===== src/rtl/timer_apb_nch.sv =====
// -----------------------------------------------------------------------------
// timer_apb_nch
//
// Multi-channel APB timer. NUM_CH independent CNT_W-bit up/down counters, each
// with its own 4-bit prescaler, TDR/TCR/TSR/TCNT registers and interrupt line.
// Channel n occupies byte addresses 4n..4n+3:
//   +0 TDR  reload/data (RW)
//   +1 TCR  control (RW): [7] load, [5] dir, [4] en, [3] ovf_ie, [2] udf_ie, [1:0] cks
//   +2 TSR  status (W1C): [1] underflow, [0] overflow
//   +3 TCNT live counter (RO, writes ignored without error)
//
// Build option:
//   TIMER_AUTO_RELOAD_EN  when defined, overflow/underflow reloads TDR into the
//                         counter instead of wrapping.
//
// Ports:
//   pclk     clock, all logic on the rising edge
//   preset   synchronous active-high reset
//   psel, penable, pwrite, paddr, pwdata   APB request
//   prdata   read data (0 when not selected or unmapped)
//   pready   always 1
//   pslverr  1 during an access phase to an unmapped address
//   irq      per-channel registered interrupt
// -----------------------------------------------------------------------------
module timer_apb_nch #(
    parameter int CNT_W  = 8,
    parameter int NUM_CH = 4,
    parameter int ADDR_W = 8
) (
    input  logic              pclk,
    input  logic              preset,
    input  logic              psel,
    input  logic              penable,
    input  logic              pwrite,
    input  logic [ADDR_W-1:0] paddr,
    input  logic [CNT_W-1:0]  pwdata,
    output logic [CNT_W-1:0]  prdata,
    output logic              pready,
    output logic              pslverr,
    output logic [NUM_CH-1:0] irq
);

    logic [31:0]      paddr_ext;
    logic             mapped;
    logic             wr_access;
    logic [NUM_CH-1:0] ch_sel;
    logic [CNT_W-1:0] ch_rdata [NUM_CH];

    assign paddr_ext = 32'(paddr);
    assign mapped    = (paddr_ext < 32'(4 * NUM_CH));
    assign wr_access = psel & penable & pwrite;
    assign pready    = 1'b1;
    assign pslverr   = psel & penable & ~mapped;

    genvar gi;
    generate
        for (gi = 0; gi < NUM_CH; gi++) begin : g_ch
            logic [CNT_W-1:0] tdr_reg;
            logic [CNT_W-1:0] cnt_reg;
            logic [CNT_W-1:0] cnt_next;
            logic [6:0]       tcr_reg;    // {load, dir, en, ovf_ie, udf_ie, cks}; bit 6 of TCR is not stored
            logic [1:0]       tsr_reg;
            logic [3:0]       presc_reg;
            logic             irq_reg;
            logic             load, dir, en, ovf_ie, udf_ie;
            logic [1:0]       cks;
            logic [3:0]       presc_mask;
            logic             tick, step, ovf_set, udf_set;
            logic             wr_tdr, wr_tcr, wr_tsr;
            logic [CNT_W-1:0] rdata;

            // Only channel indices below NUM_CH exist, so a match implies a mapped address.
            assign ch_sel[gi] = (paddr_ext[31:2] == 30'(gi));
            assign wr_tdr     = wr_access & ch_sel[gi] & (paddr_ext[1:0] == 2'd0);
            assign wr_tcr     = wr_access & ch_sel[gi] & (paddr_ext[1:0] == 2'd1);
            assign wr_tsr     = wr_access & ch_sel[gi] & (paddr_ext[1:0] == 2'd2);

            assign {load, dir, en, ovf_ie, udf_ie, cks} = tcr_reg;

            always_comb begin
                case (cks)
                    2'd0:    presc_mask = 4'b0001;
                    2'd1:    presc_mask = 4'b0011;
                    2'd2:    presc_mask = 4'b0111;
                    default: presc_mask = 4'b1111;
                endcase
            end

            assign tick    = ((presc_reg & presc_mask) == presc_mask);
            assign step    = en & ~load & tick;
            assign ovf_set = step & ~dir & (cnt_reg == '1);
            assign udf_set = step &  dir & (cnt_reg == '0);

            always_comb begin
                cnt_next = cnt_reg;
                if (load) begin
                    cnt_next = tdr_reg;
                end else if (step) begin
                    // Plain modular arithmetic gives the wrap (max->0, 0->max).
                    cnt_next = dir ? (cnt_reg - CNT_W'(1)) : (cnt_reg + CNT_W'(1));
`ifdef TIMER_AUTO_RELOAD_EN
                    if (ovf_set || udf_set)
                        cnt_next = tdr_reg;
`endif
                end
            end

            always_ff @(posedge pclk) begin
                if (preset) begin
                    tdr_reg   <= '0;
                    tcr_reg   <= '0;
                    tsr_reg   <= '0;
                    presc_reg <= '0;
                    cnt_reg   <= '0;
                    irq_reg   <= 1'b0;
                end else begin
                    if (wr_tdr)
                        tdr_reg <= pwdata;
                    if (wr_tcr)
                        tcr_reg <= {pwdata[7], pwdata[5:0]};
                    // Set terms are OR-ed after the clear so a same-cycle set wins.
                    tsr_reg   <= (tsr_reg & ~(wr_tsr ? pwdata[1:0] : 2'b00)) | {udf_set, ovf_set};
                    presc_reg <= (en && !load) ? (presc_reg + 4'd1) : 4'd0;
                    cnt_reg   <= cnt_next;
                    irq_reg   <= |(tsr_reg & {udf_ie, ovf_ie});
                end
            end

            always_comb begin
                case (paddr_ext[1:0])
                    2'd0:    rdata = tdr_reg;
                    2'd1:    rdata = CNT_W'({tcr_reg[6], 1'b0, tcr_reg[5:0]});
                    2'd2:    rdata = CNT_W'(tsr_reg);
                    default: rdata = cnt_reg;
                endcase
            end

            assign ch_rdata[gi] = rdata;
            assign irq[gi]      = irq_reg;
        end
    endgenerate

    always_comb begin
        prdata = '0;
        if (psel && mapped) begin
            for (int i = 0; i < NUM_CH; i++) begin
                if (ch_sel[i])
                    prdata = ch_rdata[i];
            end
        end
    end

endmodule


===== config.mk =====
export PLATFORM = asap7
export DESIGN_NAME = timer_apb_nch
export DESIGN_NICKNAME = d
export VERILOG_FILES = /design/src/rtl/timer_apb_nch.sv
export SDC_FILE = /design/constraint.sdc
export NUM_CORES = 1
export LEC_CHECK = 0
export BUFFER_PORTS_ARGS = -buffer_cell BUFx2_ASAP7_75t_R
export CAP_MARGIN = 10
export CORE_MARGIN = 2
export CORE_UTILIZATION = 50
export CORNER = BC
export CTS_BUF_LIST = BUFx16f_ASAP7_75t_R
export DETAILED_ROUTE_END_ITERATION = 12
export MAX_ROUTING_LAYER = M5
export PLACE_DENSITY_LB_ADDON = 0.2
export SLEW_MARGIN = 20
export SYNTH_ARGS = -nofsm -noshare
export SYNTH_HDL_FRONTEND = slang
export SYNTH_SLANG_ARGS = --single-unit

===== constraint.sdc =====
# times in ps, capacitances in fF
create_clock -name pclk -period 560 [get_ports pclk]
set_clock_uncertainty 20 [all_clocks]
set_input_delay 112 -clock pclk [delete_from_list [all_inputs] [get_ports pclk]]
set_output_delay 112 -clock pclk [all_outputs]
set_load 3 [all_outputs]

; Word-level counts from Yosys, hierarchy flattened
; Index checks and enable logic that the tools add are counted.
[word_totals]
reg_bits = 120
in_bits = 21
out_inout_bits = 14
[classes]
addsub = 12
magnitude_cmp = 1
eq_ne = 21
muxes = 29
n_bitwise = 76
reduce_logical = 31
[ops]
columns = operator, count
row1 = 8-bit 2-to-1 mux, 17
row2 = 8-bit one-hot mux with 3 select lines, 4
row3 = 4-bit one-hot mux with 3 select lines, 4
row4 = 1-bit AND, 43
row5 = "8-bit by 1-bit adder with 8-bit output, second input constant", 4
row6 = "8-bit equality test, second input constant", 4
row7 = 8-bit logical NOT, 4
row8 = "8-bit by 1-bit subtractor with 8-bit output, second input constant", 4
row9 = 30-bit logical NOT, 1
row10 = "4-bit by 1-bit adder with 4-bit output, second input constant", 4
row11 = 2-bit AND, 8
row12 = 4-bit AND, 4
row13 = 4-bit equality test, 4
row14 = 2-bit OR reduction, 8
row15 = 1-bit inverter, 13
row16 = "6-bit by 2-bit equality test with 1-bit output, second input constant", 2
row17 = "2-bit by 1-bit equality test with 1-bit output, second input constant", 5
row18 = "2-bit equality test, second input constant", 5
row19 = 2-bit logical NOT, 5
row20 = "8-bit by 5-bit less-than comparator with 1-bit output, second input constant", 1
row21 = 2-bit 2-to-1 mux, 4
row22 = 2-bit inverter, 4
row23 = 2-bit bitwise OR, 4
row24 = 2-bit nonzero test, 4
row25 = 3 further kinds, 10

; Depth between registers and ports, before layout
; Gate-level depths: netlist of run 1.
[logic_depth]
word_depth = 8
mapped_depth = 9
ltp_nobuf = 8

; Worst setup path after synthesis of run 1
; Ideal clock, no wire load.
[synth_timing]
kind = in2out
startpoint = in paddr[5]
endpoint = out prdata[6]
arrival_ps = 249.6
required_ps = 428.0
slack_ps = 178.4
path_stages = 7
path_buffers = 2
path_cell_list = OR4x1 > INVx2 > AND3x1 > BUFx3 > BUFx3 > AO22x1 > OA21x2
[synth_between]
elab_chain_len = 6
word_cells_on_any_way = 11
cone_classes = order compare (1) / eq/ne (3) / mux (5) / reduce/logical (2)
[synth_rtl]
columns = item, line_no
row1 = from (decl), 35  ; input logic [ADDR_W-1:0] paddr,
row2 = 30-bit logical NOT, 73  ; assign ch_sel[gi] = (paddr_ext[31:2] == 30'(gi));
row3 = 8-bit 2-to-1 mux (4 in a row), 147  ; if (ch_sel[i])
row4 = 8-bit 2-to-1 mux (*), 145  ; if (psel && mapped) begin
row5 = to (decl), 37  ; output logic [CNT_W-1:0] prdata,
; Every way passes the cells marked *; elsewhere a longest branch is shown, timed or not.

; Worst setup path in the final report of run 1
[layout_timing]
startpoint = in paddr[1]
endpoint = out prdata[6]
[layout_between]
elab_chain_len = 7
word_cells_on_any_way = 14
cone_classes = order compare (1) / eq/ne (2) / mux (9) / reduce/logical (2)
[layout_rtl]
columns = item, line_no
row1 = "2-bit equality test, or another cell as far along", 130  ; case (paddr_ext[1:0])
row2 = 8-bit one-hot mux with 3 select lines, 130
row3 = 8-bit 2-to-1 mux (4 in a row), 147
row4 = 8-bit 2-to-1 mux (*), 145
; Marks and branches as above.

==> results of run 1 <==
==> power breakdown <==
group | internal (mW) | total, mW | switching, mW
logic | 0.0106 | 0.0338 | 0.0231
registers | 0.326 | 0.326 | 0.000169
clock network | 0.315 | 0.476 | 0.161
total | 0.651 | 0.836 | 0.185
==> cells in the final DEF, fill, tap and decap left out, types with 23 or more instances in the layout <==
cell,count
AND2x2_ASAP7_75t_R,27
AND3x1_ASAP7_75t_R,28
AO21x1_ASAP7_75t_R,73
AOI21x1_ASAP7_75t_R,23
BUFx2_ASAP7_75t_R,33
DFFHQNx1_ASAP7_75t_R,120
INVx1_ASAP7_75t_R,67
NAND2x1_ASAP7_75t_R,80
NOR2x1_ASAP7_75t_R,35
OA211x2_ASAP7_75t_R,99
OA21x2_ASAP7_75t_R,65
OR3x1_ASAP7_75t_R,30
OR4x1_ASAP7_75t_R,26
XNOR2x2_ASAP7_75t_R,25
==> how the worst max path moves through the flow <==
stage,from,to,cells past startpoint
detailed placement,paddr[0],prdata[0],7
CTS,paddr[0],prdata[4],7
finish,paddr[1],prdata[6],7
global placement,paddr[0],prdata[0],7
global route,paddr[1],prdata[6],7
floorplan,paddr[5],prdata[6],7
==> metal layers <==
layer | part of all wire | vias up | global-route usage
M1 | - | 3077 | -
M2 | 0.40 | 4576 | 0.209
M3 | 0.47 | 541 | 0.158
M4 | 0.12 | 37 | 0.0273
M5 | 0.014 | 0 | 0.0148
M6 | 0 | 0 | -
M7 | 0 | - | -
==> worst max-delay path, delay by kind of cell <==
family	cells	cell delay [ps]
buffers and inverters	3	79
AO/OA/AOI/OAI	3	57
AND/OR/NAND/NOR	1	53
==> per-stage QoR <==
step	cells	instance area [um2]	power (mW)	utilization	setup WS, ps
4_1_cts	981	116	0.837	0.539	114
5_1_grt	981	116	0.850	0.539	95.9
2_1_floorplan	885	110	0.360	-	178
6_report	981	116	0.836	0.539	86.9
3_3_place_gp	951	110	0.367	0.508	114
3_5_place_dp	951	110	0.367	0.508	115
==> cell families (layout without fill, tap and decap cells) <==
logic type,count (synthesis),in the layout
XOR/XNOR,39,39
flip-flops,120,120
buffers and inverters,150,138
other,1,1
AND/OR/NAND/NOR,265,265
adder cells (fa/ha/maj),4,4
AO/OA/AOI/OAI,306,306
==> layout make-up <==
| type | count | share of cell area |
|---|---|---|
| Clock inverter | 11 | 0.00576 |
| Clock buffer | 19 | 0.0524 |
| Tie cell | 1 | 0.000376 |
| Sequential cell | 120 | 0.301 |
| Timing Repair Buffer | 36 | 0.0234 |
| Multi-Input combinational cell | 614 | 0.562 |
| Inverter | 72 | 0.0284 |
| Tap cell | 108 | 0.0271 |
==> flow_summary.yaml, run 1 <==
status:
  outcome: "finished clean"
detailed_routing:
  routed-wl-m3_um: 1190
  route.vias.total: 8231
  dr.first_iter.drc_count: 263
  post_drt_wl_per_cell_um: 2.58
  viasPerCell: 8.39
  dr.pass1.iters: 4
  remaining_drc_errors: 0
  m2_length_um: 1010
  antenna_left: 0
  routed_wl_um: 2530
  wl_m4_um: 291
flow_run:
  max_cap_violations: 0
timing:
  fmax_mhz: 2110
  max_slew.worst_pin.slew_ps: 159
  timing.slew.headroom: 0.503
  finalHoldViolations: 0
  layout_worst_path_cycle_share: 0.845
  timing.setup.tns_ps: 0
  fin_hold_ws_ps: 24.7
  setup_repair_after_global_routing_missed_its_margin: "no"
  setup_viols_final: 0
  final_period_minus_worst_setup_slack_ps: 473
  drv_slew: 0
logic_synthesis:
  synth_simple_gate_area_share: 0.222
  seq_area_frac_synth: 0.317
  synth.most_common_cell: "DFFHQNx1_ASAP7_75t_R"
  synthesis.instances: 885
  combinational_family_with_the_most_area_after_synthesis: "compound AO/OA/AOI/OAI gates"
  synthXorXnorAreaFrac: 0.0567
  synth.distinct_cells: 41
  most_area_consuming_cells_after_synthesis: "DFFHQNx1_ASAP7_75t_R (32%), OA211x2_ASAP7_75t_R (10%), NAND2x1_ASAP7_75t_R (6.3%)"
  synth_compound_area_frac: 0.307
  synth_top_flop_cell: "DFFHQNx1_ASAP7_75t_R"
  synth.net_count: 910
  most_numerous_cell_types_in_the_synthesized_netlist: "DFFHQNx1_ASAP7_75t_R (120), OA211x2_ASAP7_75t_R (99), NAND2x1_ASAP7_75t_R (80)"
  synthesis.area_per_instance_um2: 0.125
  synth.largest_area_cell: "DFFHQNx1_ASAP7_75t_R"
  yosysWarnings: 1
  netlist.area_leader.share: 0.317
  synth_seq_cells: 120
  syn_area_um2: 110
  synth_adder_area_share: 0.00741
  ys_async_sr_fraction: 0
clocking:
  cts_tree: "built"
  tritoncts.num_buffers: 17
  postCtsResizedCells: 0
  hold_buffers: 0
  cts.sinks: 120
  post_cts.repair.setup_buffers: 0
  root_buffer: "BUFx16f_ASAP7_75t_R"
  maximum_clock_insertion_buffer_count: 2
  clock_latency_at_the_later_pin_of_the_worst_skew_pair_ps: 47
  ctsHtreeMaxLevel: 4
  cts.reportedPaths.clkPinSlew_ps: 9
setup_path:
  setup.reg_to_reg.worst_slack_ps: 262
  cp_data_required_time_ps: 428
  timing.critical_path.from_type: "primary input"
  cpPeakStageDelay_ps: 53
  worst_setup_path_end_kind: "primary output"
  arrival_ps: 341
  reg2reg_depth: 8
  crit_path_max_fanout: 58
  reg_to_reg_critical_path_endpoint: "g_ch[2].cnt_reg[6]"
  worst_path_max_delay_cell: "NAND2x1_ASAP7_75t_R"
  reg2reg_from: "g_ch[2].tcr_reg[5]"
  timing.critical_path.cells: "BUFx2 > BUFx6f > NAND2x1 > OAI22x1 > AO22x1 > OA21x2 > BUFx2"
  crit_path_frequent_cell: "BUFx2_ASAP7_75t_R"
  worstSetupPathType: "primary input to primary output"
final_layout:
  register_area_um2: 35.0
  antenna_cells_inserted: 0
  final.fill_count: 1103
  layout-drive-gt1-share: 0.376
  area.growth.synth_to_final_pct: 5.53
  multiInputGateArea_um2: 65.4
  num-nets-final: 887
hold_path:
  worst_hold_check_path_type: "flip-flop to flip-flop"
  hold_worst_path_end: "g_ch[1].irq_reg"
  hold-path-cell-count: 2
  hold_path.startpoint: "g_ch[1].tcr_reg[2]"
floorplanning:
  core_footprint_um2: 216
  number_of_rows_created_at_floorplan: 54
  dieArea_um2: 355
  horizontal_die_dimension_um: 18.8
  fp.dieH_um: 18.8
  start_util: 0.511
  io_pins: 35
global_routing:
  grt_pass1_vias: 7134
  grt_pass1_wl_um: 3900
  grt-ovfl-total: 0
  grt_start_max_net_pins: 80
  global_route.usage.total: 0.109
power_and_ir_drop:
  static-leakage-power_nw: 81.6
  power_per_cell_area_nw_per_um2: 7180
  worst_vdd_rail_ir_drop_mv: 3.97
placement:
  gp_congestion: 0.636
  half_perimeter_wire_length_of_the_detailed_placement_result_um: 1760
  placement.io_buffers: 33
Note: power is estimated with default switching activity, not from simulation.
==> inputs of run 2 (changes only) <==
==> constraint.sdc (replaced) <==
# times in ps, capacitances in fF
create_clock -name pclk -period 480 [get_ports pclk]
set_clock_uncertainty 20 [all_clocks]
set_input_delay 96 -clock pclk [delete_from_list [all_inputs] [get_ports pclk]]
set_output_delay 96 -clock pclk [all_outputs]
set_load 3 [all_outputs]
==> run 2 against run 1 <==
Effect of this change: first-iteration DRC count shrank 11%; sequential cell count did not move; critical endpoint unchanged; combinational power grew 17%; sequential share of layout area is essentially flat; sequential power increased by 17%; highest routed layer unchanged; worst hold slack got worse by 0.080 ps; cell count increased by 0.51%; critical path depth is the same; via count shrank 1.1%; cell area is 0.12% lower.
==> flow_summary.yaml, run 2 (synthesis results as in run 1) <==
status:
  outcome: "finished clean"
floorplanning:
  dieArea_um2: 355
  io_pins: 35
  core_footprint_um2: 216
  horizontal_die_dimension_um: 18.8
  start_util: 0.511
  fp.dieH_um: 18.8
  number_of_rows_created_at_floorplan: 54
timing:
  timing.setup.tns_ps: 0
  final_period_minus_worst_setup_slack_ps: 425
  layout_worst_path_cycle_share: 0.886
  max_slew.worst_pin.slew_ps: 152
  timing.slew.headroom: 0.525
  setup_viols_final: 0
  finalHoldViolations: 0
  fmax_mhz: 2350
  setup_repair_after_global_routing_missed_its_margin: "no"
  drv_slew: 0
setup_path:
  worstSetupPathType: "primary input to primary output"
  worst_setup_path_end_kind: "primary output"
  reg2reg_depth: 8
  setup.reg_to_reg.worst_slack_ps: 182
  arrival_ps: 309
  reg_to_reg_critical_path_endpoint: "g_ch[2].cnt_reg[6]"
  reg2reg_from: "g_ch[2].tcr_reg[5]"
  cp_data_required_time_ps: 364
  crit_path_max_fanout: 68
  timing.critical_path.from_type: "primary input"
flow_run:
  max_cap_violations: 0
clocking:
  tritoncts.num_buffers: 17
  postCtsResizedCells: 0
  cts.reportedPaths.clkPinSlew_ps: 8
  root_buffer: "BUFx16f_ASAP7_75t_R"
  cts_tree: "built"
  hold_buffers: 0
  clock_latency_at_the_later_pin_of_the_worst_skew_pair_ps: 51
  ctsHtreeMaxLevel: 4
  maximum_clock_insertion_buffer_count: 2
  cts.sinks: 120
  post_cts.repair.setup_buffers: 0
final_layout:
  layout_common_cells: "DFFHQNx1_ASAP7_75t_R (120), OA211x2_ASAP7_75t_R (99), NAND2x1_ASAP7_75t_R (80)"
  final_common_cell: "DFFHQNx1_ASAP7_75t_R"
  post-route-cell-area_um2: 116
  num-nets-final: 893
  area.growth.synth_to_final_pct: 5.40
  layout-drive-gt1-share: 0.375
  antenna_cells_inserted: 0
global_routing:
  grt_pass1_wl_um: 3830
  global_route.usage.total: 0.108
  grt_start_max_net_pins: 80
  grt_pass1_vias: 7236
  grt-ovfl-total: 0
detailed_routing:
  dr.pass1.iters: 4
  antenna_left: 0
  route.vias.total: 8141
  routed_wl_um: 2510
  dr.first_iter.drc_count: 234
  remaining_drc_errors: 0
  post_drt_wl_per_cell_um: 2.54
  viasPerCell: 8.26
power_and_ir_drop:
  worst_vdd_rail_ir_drop_mv: 4.00
  static-leakage-power_nw: 81.4
  power_per_cell_area_nw_per_um2: 7990
placement:
  place_area_um2: 110
  half_perimeter_wire_length_of_the_detailed_placement_result_um: 1750
  gp_congestion: 0.638
  placement.io_buffers: 33
hold_path:
  worst_hold_check_path_type: "flip-flop to flip-flop"
  hold_worst_path_end: "g_ch[1].irq_reg"
  hold_path.startpoint: "g_ch[1].tcr_reg[2]"
  hold-path-cell-count: 2
## run 2: worst max-delay path: stages
cell and delay [ps]:
BUFx2_ASAP7_75t_R 21, BUFx6f_ASAP7_75t_R 26, NAND2x1_ASAP7_75t_R 53, OAI22x1_ASAP7_75t_R 14, AO22x1_ASAP7_75t_R 22, OA21x2_ASAP7_75t_R 17, BUFx2_ASAP7_75t_R 17
## run 2: power breakdown
group          switching, mW  internal, mW
sequential          0.000188         0.380
clock                  0.179         0.330
combinational         0.0264        0.0130
## run 2: through the flow
stage	utilization	instances	total power [mW]	hold slack (ps)	setup WS, ps
finish	0.539	986	0.929	24.6	54.6
global route	0.539	986	0.944	25.0	67.7
CTS	0.539	986	0.929	23.3	81.2
detailed placement	0.510	957	0.429	27.0	81.3
global placement	0.510	957	0.428	26.2	82.6
floorplan	-	885	0.420	25.2	130
## run 2: cell type report
| type | count | area, um2 |
|---|---|---|
| Timing Repair Buffer | 42 | 3.25 |
| Tie cell | 1 | 0.0437 |
| Inverter | 72 | 3.31 |
| Sequential cell | 120 | 35.0 |
| Clock buffer | 17 | 5.45 |
| Fill cell | 1069 | 99.5 |
| Clock inverter | 12 | 0.642 |
| Multi-Input combinational cell | 614 | 65.4 |
| Tap cell | 108 | 3.15 |
## run 2: worst max-delay path by stage
stage / cells past startpoint / slack, ps / end / from
2_1_floorplan: 7 / 130 / prdata[6] / paddr[5]
3_3_place_gp: 8 / 83 / prdata[2] / paddr[1]
3_5_place_dp: 8 / 81 / prdata[0] / paddr[1]
4_1_cts: 8 / 81 / prdata[0] / paddr[1]
5_1_grt: 7 / 68 / prdata[6] / paddr[1]
6_report: 7 / 55 / prdata[6] / paddr[1]
## run 2: layer usage
| layer | global-route usage | wire, um | vias to the layer above |
|---|---|---|---|
| M1 | - | - | 3088 |
| M2 | 0.198 | 972 | 4507 |
| M3 | 0.159 | 1190 | 505 |
| M4 | 0.0266 | 285 | 41 |
| M5 | 0.0203 | 55 | 0 |
| M6 | - | 0 | 0 |
| M7 | - | 0 | - |
